$ cat config.mk
export PLATFORM = ihp-sg13g2
export DESIGN_NAME = bias_load_ctrl_flat
export DESIGN_NICKNAME = d
export VERILOG_FILES = /design/src/rtl/bias_ctrl_pkg.sv /design/src/rtl/bias_load_ctrl_if.sv /design/src/rtl/bias_load_ctrl.sv /design/src/flat_wrapper.sv
export SDC_FILE = /design/constraint.sdc
export NUM_CORES = 1
export LEC_CHECK = 0
export ABC_AREA = 1
export BUFFER_PORTS_ARGS = -buffer_cell sg13g2_buf_2
export CAP_MARGIN = 20
export CORE_MARGIN = 18
export CORE_UTILIZATION = 42
export CTS_BUF_LIST = sg13g2_buf_16
export DETAILED_ROUTE_END_ITERATION = 8
export GPL_TIMING_DRIVEN = 0
export PLACE_DENSITY_LB_ADDON = 0.05
export SETUP_SLACK_MARGIN = 0.3
export SLEW_MARGIN = 20
export SYNTH_ARGS = -nofsm -noshare
export SYNTH_HDL_FRONTEND = slang
export SYNTH_SLANG_ARGS = --single-unit
$ cat constraint.sdc
create_clock -name clk -period 1.73 [get_ports clk]
set_input_delay 0.173 -clock clk [delete_from_list [all_inputs] [get_ports clk]]
set_output_delay 0.173 -clock clk [all_outputs]
set_load 0.02 [all_outputs]
$ cat src/rtl/bias_ctrl_pkg.sv
// -----------------------------------------------------------------------------
// bias_ctrl_pkg
// Shared types and constants for the bias buffer load/read sequencer.
//   state_t            : sequencer states (IDLE, LOAD, DRAIN, READY)
//   BIAS_BITS          : width of one bias value
//   RD_WORDS_PER_GROUP : 64-bit stream words per 8-channel bias vector
//   MAX_GROUPS         : bias vectors that fit the buffer at the default depth
//   calc_groups()      : ceil(cout_num / 8), the number of 8-channel groups
// -----------------------------------------------------------------------------
package bias_ctrl_pkg;

    typedef enum logic [1:0] {
        IDLE  = 2'd0,
        LOAD  = 2'd1,
        DRAIN = 2'd2,
        READY = 2'd3
    } state_t;

    localparam int BIAS_BITS          = 32;
    localparam int RD_WORDS_PER_GROUP = 4;
    localparam int DEF_ADDR_BITS      = 9;
    localparam int MAX_GROUPS         = 2 ** (DEF_ADDR_BITS - 2);

    // Number of 8-channel groups needed for cout_num channels, rounded up.
    // Computed one bit wider so cout_num = 16'hFFFF cannot wrap.
    function automatic logic [13:0] calc_groups(input logic [15:0] cout_num);
        logic [16:0] sum;
        sum = {1'b0, cout_num} + 17'd7;
        return sum[16:3];
    endfunction

endpackage

$ cat src/rtl/bias_load_ctrl_if.sv
// -----------------------------------------------------------------------------
// bias_load_ctrl_if
// Bundles the bias stream input, the read-request channel and the bias RAM
// write/read ports of bias_load_ctrl.
//   s_data/s_valid/s_ready : bias stream (two 32-bit biases per word, low first)
//   rd_req/rd_group        : request for one 8-channel bias vector
//   bias_valid             : RAM read data valid
//   ram_wr_en/addr/data    : RAM write port A
//   ram_rd_addr            : RAM read port B address
// Stream handshake: a word transfers on every rising clk edge where s_valid
// and s_ready are both high; s_data must be stable while s_valid is high and
// s_ready is low, and s_ready never depends combinationally on s_valid.
// Modports: master = stream source / read requester / RAM side,
//           slave  = the sequencer itself.
// -----------------------------------------------------------------------------
interface bias_load_ctrl_if #(
    parameter int AXI_WIDTH = 64,
    parameter int ADDR_BITS = 9
);
    logic [AXI_WIDTH-1:0] s_data;
    logic                 s_valid;
    logic                 s_ready;

    logic                 rd_req;
    logic [ADDR_BITS-2:0] rd_group;
    logic                 bias_valid;

    logic                 ram_wr_en;
    logic [ADDR_BITS-1:0] ram_wr_addr;
    logic [AXI_WIDTH-1:0] ram_wr_data;
    logic [ADDR_BITS-2:0] ram_rd_addr;

    modport master (
        output s_data, s_valid, rd_req, rd_group,
        input  s_ready, bias_valid, ram_wr_en, ram_wr_addr, ram_wr_data, ram_rd_addr
    );

    modport slave (
        input  s_data, s_valid, rd_req, rd_group,
        output s_ready, bias_valid, ram_wr_en, ram_wr_addr, ram_wr_data, ram_rd_addr
    );
endinterface

$ cat src/rtl/bias_load_ctrl.sv
// -----------------------------------------------------------------------------
// bias_load_ctrl
// Loads a layer's biases from the AXI stream into the bias RAM write port,
// then serves one 8-channel bias vector per read request.
// Ports:
//   clk, rst     : clock, synchronous active-high reset
//   start_load   : pulse, begin loading a layer (ignored while loading)
//   cout_num     : output channels of the layer, sampled on start_load
//   load_done    : level, buffer loaded and readable
//   cfg_err      : sticky, cout_num exceeded buffer capacity (groups clamped)
//   rd_err       : one-cycle pulse, read request rejected
//   dbg_state_o  : current sequencer state
//   bus          : stream, read request and RAM ports (slave modport)
// -----------------------------------------------------------------------------
module bias_load_ctrl
    import bias_ctrl_pkg::*;
#(
    parameter int AXI_WIDTH  = 64,
    parameter int CH_OUT_NUM = 8,
    parameter int ADDR_BITS  = 9
) (
    input  logic            clk,
    input  logic            rst,
    input  logic            start_load,
    input  logic [15:0]     cout_num,
    output logic            load_done,
    output logic            cfg_err,
    output logic            rd_err,
    output state_t          dbg_state_o,
    bias_load_ctrl_if.slave bus
);

    localparam int GRP_BITS        = ADDR_BITS - 1;   // holds 0..MAX_GRP inclusive
    localparam int CNT_BITS        = ADDR_BITS + 1;   // holds 0..2^ADDR_BITS inclusive
    localparam int MAX_GRP         = 2 ** (ADDR_BITS - 2);
    localparam int WORDS_PER_GROUP = (CH_OUT_NUM * BIAS_BITS) / AXI_WIDTH;

    state_t               state_q,     state_d;
    logic [CNT_BITS-1:0]  cnt_q,       cnt_d;
    logic [CNT_BITS-1:0]  words_q,     words_d;
    logic [GRP_BITS-1:0]  groups_q,    groups_d;
    logic                 s_ready_q,   s_ready_d;
    logic                 wr_en_q,     wr_en_d;
    logic [ADDR_BITS-1:0] wr_addr_q,   wr_addr_d;
    logic [AXI_WIDTH-1:0] wr_data_q,   wr_data_d;
    logic [GRP_BITS-1:0]  rd_addr_q,   rd_addr_d;
    logic                 rd_fire_q,   rd_fire_d;
    logic                 bias_vld_q;
    logic                 load_done_q, load_done_d;
    logic                 cfg_err_q,   cfg_err_d;
    logic                 rd_err_q,    rd_err_d;

    logic [13:0]          grp_raw;
    logic                 grp_over;
    logic [GRP_BITS-1:0]  grp_clamped;
    logic [CNT_BITS-1:0]  grp_words;
    logic                 handshake;
    logic                 last_word;
    logic                 rd_hit;

    // Group count for the cout_num presented with start_load; anything beyond
    // the buffer depth is clamped and flagged, and the load proceeds.
    assign grp_raw     = calc_groups(cout_num);
    assign grp_over    = (grp_raw > 14'(MAX_GRP));
    assign grp_clamped = grp_over ? GRP_BITS'(MAX_GRP) : grp_raw[GRP_BITS-1:0];
    assign grp_words   = CNT_BITS'(grp_clamped) * CNT_BITS'(WORDS_PER_GROUP);

    // s_ready_q is only ever high in LOAD, so this is the accepted-word strobe.
    assign handshake = bus.s_valid && s_ready_q;
    assign last_word = (cnt_q == (words_q - CNT_BITS'(1)));
    assign rd_hit    = (bus.rd_group < groups_q);

    always_comb begin
        state_d     = state_q;
        cnt_d       = cnt_q;
        words_d     = words_q;
        groups_d    = groups_q;
        s_ready_d   = 1'b0;
        wr_en_d     = 1'b0;
        wr_addr_d   = wr_addr_q;
        wr_data_d   = wr_data_q;
        rd_addr_d   = rd_addr_q;
        rd_fire_d   = 1'b0;
        load_done_d = load_done_q;
        cfg_err_d   = cfg_err_q;
        rd_err_d    = 1'b0;

        case (state_q)
            IDLE, READY: begin
                if (start_load) begin
                    groups_d    = grp_clamped;
                    words_d     = grp_words;
                    cfg_err_d   = grp_over;
                    cnt_d       = '0;
                    load_done_d = 1'b0;
                    if (grp_clamped == '0) begin
                        // Nothing to stream: the (empty) buffer is readable now.
                        state_d     = READY;
                        load_done_d = 1'b1;
                    end else begin
                        state_d   = LOAD;
                        s_ready_d = 1'b1;
                    end
                end
                if (bus.rd_req) begin
                    if ((state_q == READY) && rd_hit) begin
                        rd_addr_d = bus.rd_group;
                        rd_fire_d = 1'b1;
                    end else begin
                        rd_err_d = 1'b1;
                    end
                end
            end

            LOAD: begin
                s_ready_d = 1'b1;
                if (handshake) begin
                    wr_en_d   = 1'b1;
                    wr_addr_d = cnt_q[ADDR_BITS-1:0];
                    wr_data_d = bus.s_data;
                    cnt_d     = cnt_q + CNT_BITS'(1);
                    if (last_word) begin
                        state_d   = DRAIN;
                        s_ready_d = 1'b0;
                    end
                end
                rd_err_d = bus.rd_req;
            end

            DRAIN: begin
                // The final write is on the RAM port this cycle; load_done is
                // raised one cycle later so no read can hit that address early.
                state_d     = READY;
                load_done_d = 1'b1;
                rd_err_d    = bus.rd_req;
            end

            default: begin
                state_d = IDLE;
            end
        endcase
    end

    always_ff @(posedge clk) begin
        if (rst) begin
            state_q     <= IDLE;
            cnt_q       <= '0;
            words_q     <= '0;
            groups_q    <= '0;
            s_ready_q   <= 1'b0;
            wr_en_q     <= 1'b0;
            wr_addr_q   <= '0;
            wr_data_q   <= '0;
            rd_addr_q   <= '0;
            rd_fire_q   <= 1'b0;
            bias_vld_q  <= 1'b0;
            load_done_q <= 1'b0;
            cfg_err_q   <= 1'b0;
            rd_err_q    <= 1'b0;
        end else begin
            state_q     <= state_d;
            cnt_q       <= cnt_d;
            words_q     <= words_d;
            groups_q    <= groups_d;
            s_ready_q   <= s_ready_d;
            wr_en_q     <= wr_en_d;
            wr_addr_q   <= wr_addr_d;
            wr_data_q   <= wr_data_d;
            rd_addr_q   <= rd_addr_d;
            rd_fire_q   <= rd_fire_d;
            // The RAM registers doutb, so data is valid one cycle after addrb.
            bias_vld_q  <= rd_fire_q;
            load_done_q <= load_done_d;
            cfg_err_q   <= cfg_err_d;
            rd_err_q    <= rd_err_d;
        end
    end

    assign bus.s_ready     = s_ready_q;
    assign bus.ram_wr_en   = wr_en_q;
    assign bus.ram_wr_addr = wr_addr_q;
    assign bus.ram_wr_data = wr_data_q;
    assign bus.ram_rd_addr = rd_addr_q;
    assign bus.bias_valid  = bias_vld_q;
    assign load_done       = load_done_q;
    assign cfg_err         = cfg_err_q;
    assign rd_err          = rd_err_q;
    assign dbg_state_o     = state_q;

endmodule

$ cat src/flat_wrapper.sv
// flat-port wrapper written by rule: the top's interface ports become plain ports
module bias_load_ctrl_flat import bias_ctrl_pkg::*;
#(
    parameter int AXI_WIDTH  = 64,
    parameter int CH_OUT_NUM = 8,
    parameter int ADDR_BITS  = 9
)
  (clk, rst, start_load, cout_num, load_done, cfg_err, rd_err, dbg_state_o, bus_s_data, bus_s_valid, bus_rd_req, bus_rd_group, bus_s_ready, bus_bias_valid, bus_ram_wr_en, bus_ram_wr_addr, bus_ram_wr_data, bus_ram_rd_addr);
  bias_load_ctrl_if #(.AXI_WIDTH(AXI_WIDTH), .ADDR_BITS(ADDR_BITS)) bus_i ();
  input  logic clk;
  input  logic rst;
  input  logic start_load;
  input  logic [15:0] cout_num;
  output logic load_done;
  output logic cfg_err;
  output logic rd_err;
  output state_t dbg_state_o;
  input wire logic [$bits(bus_i.s_data)-1:0] bus_s_data;
  input wire logic [$bits(bus_i.s_valid)-1:0] bus_s_valid;
  input wire logic [$bits(bus_i.rd_req)-1:0] bus_rd_req;
  input wire logic [$bits(bus_i.rd_group)-1:0] bus_rd_group;
  output wire logic [$bits(bus_i.s_ready)-1:0] bus_s_ready;
  output wire logic [$bits(bus_i.bias_valid)-1:0] bus_bias_valid;
  output wire logic [$bits(bus_i.ram_wr_en)-1:0] bus_ram_wr_en;
  output wire logic [$bits(bus_i.ram_wr_addr)-1:0] bus_ram_wr_addr;
  output wire logic [$bits(bus_i.ram_wr_data)-1:0] bus_ram_wr_data;
  output wire logic [$bits(bus_i.ram_rd_addr)-1:0] bus_ram_rd_addr;
  assign bus_i.s_data = bus_s_data;
  assign bus_i.s_valid = bus_s_valid;
  assign bus_i.rd_req = bus_rd_req;
  assign bus_i.rd_group = bus_rd_group;
  assign bus_s_ready = bus_i.s_ready;
  assign bus_bias_valid = bus_i.bias_valid;
  assign bus_ram_wr_en = bus_i.ram_wr_en;
  assign bus_ram_wr_addr = bus_i.ram_wr_addr;
  assign bus_ram_wr_data = bus_i.ram_wr_data;
  assign bus_ram_rd_addr = bus_i.ram_rd_addr;
  bias_load_ctrl #(.AXI_WIDTH(AXI_WIDTH), .CH_OUT_NUM(CH_OUT_NUM), .ADDR_BITS(ADDR_BITS)) u_core (.clk(clk), .rst(rst), .start_load(start_load), .cout_num(cout_num), .load_done(load_done), .cfg_err(cfg_err), .rd_err(rd_err), .dbg_state_o(dbg_state_o), .bus(bus_i));
endmodule
==> results_dict.tcl, run 1 <==
set metrics [dict create \
    status "finished, violations left" \
    failed_checks "max-fanout violations" \
    powerDensity_nw_per_um2 477 \
    nWellTaps 0 \
    dpl.cell_count 906 \
    reg2regPathDepth 12 \
    mostFrequentLayoutCells "186 x buf_2, 108 x tiehi, 104 x dfrbpq_1, 103 x inv_1, 84 x a21oi_1" \
    clock-sinks 108 \
    ys_seq_area_frac 0.576 \
    fin_setup_tns_ns 0 \
    drv_cap 0 \
    ant_nets 0 \
    crit_start "u_core.dbg_state_o[1]$_SDFFE_PP0P_" \
    finish.utilization 0.609 \
    synth.top_cell.area_share 0.576 \
    route.detailed.drc 0 \
    ys.flop_type "dfrbpq_1" \
    synth_cell_types 29 \
    routed_wl_um 21400 \
    start_util 0.434 \
    p_switching_w 0.00102 \
    hold_path_class "input port to flop" \
    area_growth_pct 40.3 \
    finalHoldViolCount 0 \
    min_period_ns 1.36 \
    p_leak_nw 582 \
    ios 182 \
    fin_crit_sh 0.786 \
    synth.largest_area_cell "dfrbpq_1" \
    fin_skew_ns 0.00470 \
    track_usage 0.0845 \
    start_kind "flop" \
    cts_max_path_buffers 2 \
    clk_pin_slew_worst_paths_ns 0.03 \
    die_h_um 184 \
    cts_buffers 17 \
    yosysWarnings 1 \
    worstSetupEndpointType "flop" \
    setup_violations 0 \
    clock_latency_ns 0.21 \
    vdd_drop_max_mv 17.4 \
    avgRoutedWirePerCell_um 22.6 \
    crit_type "flop to flop" \
    antenna_cells 0 \
    ys_ff_latch 108 \
    max-slew-margin-rel 0.913 \
    via_per_inst 4.85 \
    hold_depth 3 \
    port_buffers 181 \
    netlist_area_um2 9190 \
    core-area_um2 21200 \
    final_cells 946 \
    grt_pass1_vias 5015 \
    final_layout_size_suffix_gt1_frac 0.257 \
    rr_startpoint "u_core.dbg_state_o[1]$_SDFFE_PP0P_" \
    syn-instance-count 589 \
    syn_avg_cell_area_um2 15.6 \
    power.share.combinational 0.077 \
    cts_tree "done" \
    fin_area_um2 12900 \
    hp-start "bus_s_data[23]" \
    pwr-share-clk 0.346 \
    dpl_cell_area_um2 11800 \
    hpwl_um 17500 \
    overflow 0 \
    drv_slew 0 \
    die_w_um 184 \
    drt_pass1_iterations 4 \
    sequentialPowerShare 0.577 \
    grt_pass1_wl_um 32600 \
    synthTopCellsByArea "dfrbpq_1 58%, a21oi_1 8.3%, o21ai_1 8.2%" \
    die_area_um2 33800 \
    internal_power_w 0.00513 \
    num-nets-final 1037 \
    root_buffer "buf_16" \
    p_sw_frac 0.166 \
    crit_required_ns 1.82 \
    drt_iter0_drc 209 \
    power_w 0.00615 \
    htreeDepth 4 \
    grt_start_max_net_pins 17 \
    dr_total_vias 4592 \
    grt_setup_unrepaired "yes" \
    finalWeightedCongestion 0.563 \
    drv_fanout 1 \
    cp_data_arrival_time_ns 1.45 \
    num_rows 38 \
    worst_pin_slew_ns 0.217 \
    fmax_mhz 735 \
    grt_antenna_before_repair 0 \
    final_common_cell "buf_2" \
    rrSetupSlack_ns 0.37 \
    crit_fanout 6 \
]
-- per-layer routing --
metal   track usage  wire length [um]  up-vias
Metal3        0.130              8910       38
Metal5            0                26        -
Metal2        0.218             12300     1970
Metal1            -                 -     2582
Metal4     0.000265               161        2
-- cell families after synthesis --
logic type / Yosys count / synth area share
other: 1 / 0.000789
and+or+nand+nor: 162 / 0.145
DFF: 108 / 0.576
AOI/OAI and AO/OA: 174 / 0.173
buffers and inverters: 133 / 0.0876
xor gates and xnor gates: 11 / 0.0174
-- path summary, 6_finish.rpt --
| path | end |
|---|---|
| worst max-delay path | u_core.cnt_q[9]$_SDFFE_PP0P_ |
| worst min register to register | u_core.bus.bias_valid$_SDFF_PP0_ |
| worst max register to register | u_core.cnt_q[9]$_SDFFE_PP0P_ |
| worst min-delay path | u_core.bus.ram_wr_data[23]$_SDFFE_PP0P_ |
-- cell usage after synthesis, types with 3 or more instances --
library cell	number
inv_1	102
a21oi_1	84
o21ai_1	83
nor3_1	20
dfrbpq_1	108
nand2b_2	4
xor2_1	3
a22oi_1	6
nand2_2	4
nand3_1	10
xnor2_1	8
nor2_1	49
and2_1	5
nand2_1	58
buf_1	27
-- timing repair --
item                                    in CTS  in global routing
setup buffers                                3                 16
endpoints found under the setup margin      82                 58
resized for setup                           15                 21
hold buffers                                 0                  0
hold endpoints to repair                     0                  0
pin swaps                                    2                 12
-- power by group through the flow --
| stage | combinational, W | clock (W) | sequential [W] |
|---|---|---|---|
| after global routing | 0.000532 | 0.00225 | 0.00355 |
| after detailed placement | 0.000450 | 0 | 0.00357 |
| after global placement | 0.000428 | 0 | 0.00357 |
| final | 0.000475 | 0.00213 | 0.00355 |
| after CTS | 0.000460 | 0.00217 | 0.00355 |
| after floorplan | 0.000186 | 0 | 0.00362 |
-- registers in the layout, indices dropped and copies added, names as in the netlist --
| name | cells |
|---|---|
| u_core.load_done | 1 |
| u_core.bus.bias_valid | 1 |
| u_core.bus.ram_wr_addr | 9 |
| u_core.cfg_err | 1 |
| u_core.rd_fire_q | 1 |
| u_core.cnt_q | 10 |
| u_core.dbg_state_o | 2 |
| u_core.bus.ram_wr_en | 1 |
| u_core.bus.ram_wr_data | 64 |
| u_core.bus.s_ready | 1 |
| u_core.bus.ram_rd_addr | 8 |
| u_core.rd_err | 1 |
| u_core.groups_q | 8 |
-- through the flow --
step                setup slack, ns  hold slack (ns)
finish                        0.370            0.121
global route                  0.257            0.101
CTS                           0.301           0.0947
detailed placement          -0.0830            0.250
global placement              0.178            0.249
floorplan                     0.391            0.246
-- worst max-delay path, stage by stage (launching register included) --
cell and delay (ns):
dfrbpq_2 0.19, buf_8 0.08, xnor2_1 0.11, nand2_2 0.09, nand2_2 0.06, nand2b_2 0.07
nor3_2 0.11, nand2_2 0.09, nor3_2 0.14, nand2_2 0.10, nor2_2 0.08, nand2b_2 0.06
a21oi_2 0.06
-- area by class of cell --
cell class	count	area [um2]
repair buffers	229	2040
inverters	103	572
plain buffers	30	256
clock inverters	4	21.8
flip-flops and latches	108	5300
clock buffers	17	771
tie cells	108	784
multi-input cells	347	3150
fillers	1182	8270
No activity file was read; power rests on OpenSTA's default activity.
==> run 2: changes to the inputs <==
==> constraint.sdc (replaced) <==
create_clock -name clk -period 1.3 [get_ports clk]
set_input_delay 0.13 -clock clk [delete_from_list [all_inputs] [get_ports clk]]
set_output_delay 0.13 -clock clk [all_outputs]
set_load 0.02 [all_outputs]
==> run 2 against run 1 <==
The flow finishes with violations (max-fanout violations, negative setup slack); non-clock buffer count is 32 higher; register-to-register slack worse by 0.40 ns; fmax is 2.1% higher; critical path type unchanged; critical endpoint unchanged; largest cell class unchanged; highest routed layer is now Metal4.
==> results_dict.tcl, run 2 (synthesis results as in run 1) <==
set metrics [dict create \
    status "finished, violations left" \
    failed_checks "max-fanout violations, negative setup slack" \
    antenna_cells 0 \
    final_cells 989 \
    track_usage 0.0890 \
    ff_latch_area_um2 5300 \
    fin_crit_sh 1.02 \
    final_common_cell "buf_2" \
    p_leak_nw 543 \
    dpl.cell_count 906 \
    grt_pass1_wl_um 34100 \
    die_h_um 184 \
    max-slew-margin-rel 0.906 \
    hold_path_class "input port to flop" \
    grt_start_max_net_pins 17 \
    port_buffers 181 \
    start_util 0.434 \
    p_sw_frac 0.173 \
    dr_total_vias 4849 \
    avgRoutedWirePerCell_um 23.1 \
    vdd_drop_max_mv 12.6 \
    worst_pin_slew_ns 0.236 \
    fmax_mhz 751 \
    cts_max_path_buffers 2 \
    grt_setup_unrepaired "yes" \
    pwr-share-clk 0.346 \
    finalWeightedCongestion 0.557 \
    via_per_inst 4.90 \
    fin_skew_ns 0.00499 \
    internal_power_w 0.00695 \
    drv_cap 0 \
    final_layout_size_suffix_gt1_frac 0.345 \
    grt_antenna_before_repair 0 \
    start_kind "flop" \
    ant_nets 0 \
    fin_area_um2 14000 \
    dpl_cell_area_um2 11900 \
    sequentialPowerShare 0.561 \
    num_rows 38 \
    root_buffer "buf_16" \
    route.detailed.drc 0 \
    p_switching_w 0.00145 \
    crit_required_ns 1.40 \
    nWellTaps 0 \
    grt_pass1_vias 5115 \
    finalHoldViolCount 0 \
    preCtsSetupSlack_ns -0.440 \
    fillCellCount 1097 \
    mostFrequentLayoutCells "201 x buf_2, 111 x inv_1, 108 x tiehi, 103 x dfrbpq_1, 83 x o21ai_1" \
    overflow 0 \
    die_area_um2 33800 \
    drv_slew 0 \
    largest_register_ffs 64 \
    cp_data_arrival_time_ns 1.43 \
    multiInputGateArea_um2 3400 \
    htreeDepth 4 \
    cts_tree "done" \
    powerDensity_nw_per_um2 602 \
    crit_type "flop to flop" \
    whs_ns 0.0766 \
    worstSetupEndpointType "flop" \
    cts_buffers 17 \
    power.share.combinational 0.093 \
    area_growth_pct 52.0 \
    drv_fanout 1 \
    clock-sinks 108 \
    drt_pass1_iterations 4 \
    clock_latency_ns 0.21 \
    clk_pin_slew_worst_paths_ns 0.03 \
    crit_fanout 5 \
    die_w_um 184 \
    power_w 0.00841 \
    worst_slack_ns -0.0319 \
    routed_wl_um 22800 \
    setup_violations 5 \
    hpwl_um 17800 \
    drt_iter0_drc 252 \
    num-nets-final 1069 \
    core-area_um2 21200 \
    min_period_ns 1.33 \
    ios 182 \
]
## run 2: cell types whose count changed in the layout (fill, tap and decap cells not counted), moves of 12 or more
cell / previous run / this run
buf_2: 186 / 201
buf_8: 2 / 24
nand2_1: 56 / 43
nand2_2: 6 / 19
nor2_1: 47 / 22
nor2_2: 3 / 28
nor3_1: 14 / 2
nor3_2: 8 / 20
## run 2: through the flow
stage	setup TNS [ns]	util
5_1_grt	-1.44	0.660
4_1_cts	-0.0350	0.645
3_5_place_dp	-22.44	0.562
6_report	-0.106	0.660
3_3_place_gp	-0.284	0.552
2_1_floorplan	0	-
## run 2: worst paths after layout
check / start / endpoint / slack (ns) / depth (start not counted)
worst max-delay path: u_core.dbg_state_o[0]$_SDFFE_PP0P_ / u_core.cnt_q[9]$_SDFFE_PP0P_ / -0.03 / 12
worst max register to register: u_core.dbg_state_o[0]$_SDFFE_PP0P_ / u_core.cnt_q[9]$_SDFFE_PP0P_ / -0.03 / 12
worst min-delay path: bus_s_data[8] / u_core.bus.ram_wr_data[8]$_SDFFE_PP0P_ / 0.08 / 3
worst min register to register: u_core.rd_fire_q$_SDFF_PP0_ / u_core.bus.bias_valid$_SDFF_PP0_ / 0.26 / 1
## run 2: per-layer routing
metal | up-vias | track usage | wire length, um
Metal2 | 2097 | 0.228 | 12900
Metal3 | 86 | 0.138 | 9590
Metal1 | 2666 | - | -
Metal5 | - | 0 | 0
Metal4 | 0 | 0 | 325
## run 2: critical path, cell delays in order, from the launching register on
cell and delay, ns:
dfrbpq_2 0.21, inv_1 0.07, nor3_2 0.14, inv_2 0.06, nand2_2 0.05, nand2b_2 0.06
nor3_2 0.11, nand2_2 0.09, nor3_2 0.11, nand2_2 0.09, nor2_2 0.09, nand2b_2 0.06
a21oi_2 0.06
## run 2: timing repair
item                                   CTS  global route
resized for setup                      113            44
hold buffers                             0             0
setup endpoints to repair              102           105
pin swaps                               32            30
endpoints found under the hold margin    0             0
setup buffers                           38            13
## run 2: power by group through the flow
stage / logic [W] / registers, W / clock network, W
after floorplan: 0.000255 / 0.00482 / 0
after global placement: 0.000575 / 0.00475 / 0
after detailed placement: 0.000606 / 0.00476 / 0
after CTS: 0.000737 / 0.00472 / 0.00296
after global routing: 0.000858 / 0.00473 / 0.00308
final: 0.000781 / 0.00472 / 0.00291
## run 2: layout make-up
cell class / instances / area share
buffer: 30 / 0.0292
clock buffer: 17 / 0.0552
clock inverter: 15 / 0.00584
inverter: 103 / 0.0438
multi-input combinational: 347 / 0.243
sequential: 108 / 0.379
tie: 108 / 0.0561
timing repair buffer: 261 / 0.187
==> run 3: changes to the inputs <==
--- a/config.mk
+++ b/config.mk
@@ -9,7 +9,7 @@
 export BUFFER_PORTS_ARGS = -buffer_cell sg13g2_buf_2
 export CAP_MARGIN = 20
 export CORE_MARGIN = 18
-export CORE_UTILIZATION = 42
+export CORE_UTILIZATION = 25
 export CTS_BUF_LIST = sg13g2_buf_16
 export DETAILED_ROUTE_END_ITERATION = 8
 export GPL_TIMING_DRIVEN = 0
==> constraint.sdc (replaced) <==
create_clock -name clk -period 1.7 [get_ports clk]
set_input_delay 0.17 -clock clk [delete_from_list [all_inputs] [get_ports clk]]
set_output_delay 0.17 -clock clk [all_outputs]
set_load 0.02 [all_outputs]
==> run 3 against run 2 <==
The flow finishes with violations (max-fanout violations); fmax up 1.3%; final area down 7.6%; via count down 3.7%; die area up 53%; global-route usage down 2.7 points; setup slack better by 0.42 ns; first-iteration DRC count down 35%; flip-flop and latch count unchanged; non-clock buffer count down 32; critical path depth unchanged; clock power down 24%; clock skew down 0.0026 ns.
==> results_dict.tcl, run 3 (synthesis results as in run 1) <==
set metrics [dict create \
    drv_fanout 1 \
    die_h_um 228 \
    via_per_inst 4.93 \
    htreeDepth 4 \
    finalHoldViolCount 0 \
    num_rows 50 \
    dr_total_vias 4668 \
    cp_data_arrival_time_ns 1.41 \
    grt_start_max_net_pins 17 \
    max-slew-margin-rel 0.890 \
    power_w 0.00632 \
    grt_setup_unrepaired "yes" \
    track_usage 0.0618 \
    fin_skew_ns 0.00241 \
    status "finished, violations left" \
    grt_antenna_before_repair 0 \
    crit_slowest_cell "dfrbpq_1" \
    worstSetupEndpointType "flop" \
    fin_setup_tns_ns 0 \
    die_area_um2 51900 \
    clock-sinks 108 \
    drv_cap 0 \
    powerDensity_nw_per_um2 490 \
    final_layout_size_suffix_gt1_frac 0.258 \
    rrSetupSlack_ns 0.38 \
    largest_register_ffs 64 \
    drt_pass1_iterations 4 \
    route.detailed.drc 0 \
    grt_pass1_wl_um 35600 \
    drt_iter0_drc 163 \
    start_util 0.254 \
    hold_buffers 0 \
    num-nets-final 1037 \
    fin_crit_sh 0.774 \
    cts_tree "done" \
    min_period_ns 1.32 \
    cts_max_path_buffers 2 \
    dpl.cell_count 906 \
    fillCellCount 2482 \
    cp_common_cell "nand2_2" \
    antenna_cells 0 \
    cts_buffers 17 \
    root_buffer "buf_16" \
    vdd_drop_max_mv 4.37 \
    nWellTaps 0 \
    area_growth_pct 40.4 \
    hold_path_class "input port to flop" \
    path_cells "buf_8, xnor2_1, nand2_2, nand2_2, nand2b_2, nor3_2, nand2_2, nor3_2, nand2_2, nor2_2, nand2b_2, a21oi_2" \
    overflow 0 \
    ios 182 \
    crit_type "flop to flop" \
    final_cells 946 \
    mostFrequentLayoutCells "188 x buf_2, 108 x tiehi, 105 x dfrbpq_1, 103 x inv_1, 84 x a21oi_1" \
    crit_fanout 6 \
    failed_checks "max-fanout violations" \
    ant_nets 0 \
    fmax_mhz 760 \
    p_leak_nw 1500 \
    fin_area_um2 12900 \
    routed_wl_um 23900 \
    dpl_cell_area_um2 11800 \
    grt_pass1_vias 4982 \
    clock_latency_ns 0.22 \
    drv_slew 0 \
    worst_pin_slew_ns 0.276 \
    avgRoutedWirePerCell_um 25.2 \
    hpwl_um 19500 \
    start_kind "flop" \
    clk_pin_slew_worst_paths_ns 0.03 \
    slowest_delay_ns 0.19 \
    die_w_um 228 \
    setup_violations 0 \
    preCtsSetupSlack_ns -0.266 \
    core-area_um2 36200 \
    final_common_cell "buf_2" \
    finalWeightedCongestion 0.567 \
    crit_required_ns 1.80 \
    port_buffers 181 \
    worst_slack_ns 0.385 \
]
-- run 3: through the flow --
step           utilization  hold WS, ns
5_1_grt              0.357       0.0882
2_1_floorplan            -        0.246
6_report             0.357        0.112
4_1_cts              0.352       0.0837
3_5_place_dp         0.327        0.254
3_3_place_gp         0.321        0.255
-- run 3: final cells by class --
class,instances,area [um2],area share
plain buffers,30,267,0.0207
repair buffers,229,2070,0.160
clock inverters,4,21.8,0.00169
flip-flops and latches,108,5300,0.410
inverters,103,572,0.0443
clock buffers,17,771,0.0597
tie cells,108,784,0.0607
multi-input cells,347,3130,0.242
-- run 3: final timing paths --
| path | startpoint | endpoint | depth (start not counted) |
|---|---|---|---|
| min reg2reg | u_core.rd_fire_q$_SDFF_PP0_ | u_core.bus.bias_valid$_SDFF_PP0_ | 1 |
| min | bus_s_data[8] | u_core.bus.ram_wr_data[8]$_SDFFE_PP0P_ | 3 |
| max | u_core.dbg_state_o[1]$_SDFFE_PP0P_ | u_core.cnt_q[9]$_SDFFE_PP0P_ | 12 |
| max reg2reg | u_core.dbg_state_o[1]$_SDFFE_PP0P_ | u_core.cnt_q[9]$_SDFFE_PP0P_ | 12 |
-- run 3: what timing repair did --
action	in CTS	in global routing
pin swaps	3	9
resized for setup	22	17
endpoints found under the setup margin	82	62
setup buffers	6	13
-- run 3: worst max-delay path: cells and delay by family, from the launching register on --
kind	cells	cell delay (ns)
simple gates	9	0.74
flops	1	0.19
xor+xnor	1	0.11
buf+inv	1	0.09
compound gates	1	0.06
-- run 3: report_power, final --
part	switching [W]	internal, W	total, W
Clock	0.000763	0.00145	0.00222
Sequential	0.0000355	0.00357	0.00361
Combinational	0.000294	0.000205	0.000499
Total	0.00109	0.00523	0.00632
-- run 3: per-layer routing --
metal / routed length, um / up-vias / global-route usage
Metal5: 0 / - / 0
Metal4: 219 / 0 / 0
Metal3: 10700 / 41 / 0.100
Metal2: 13000 / 2042 / 0.152
Metal1: - / 2585 / -
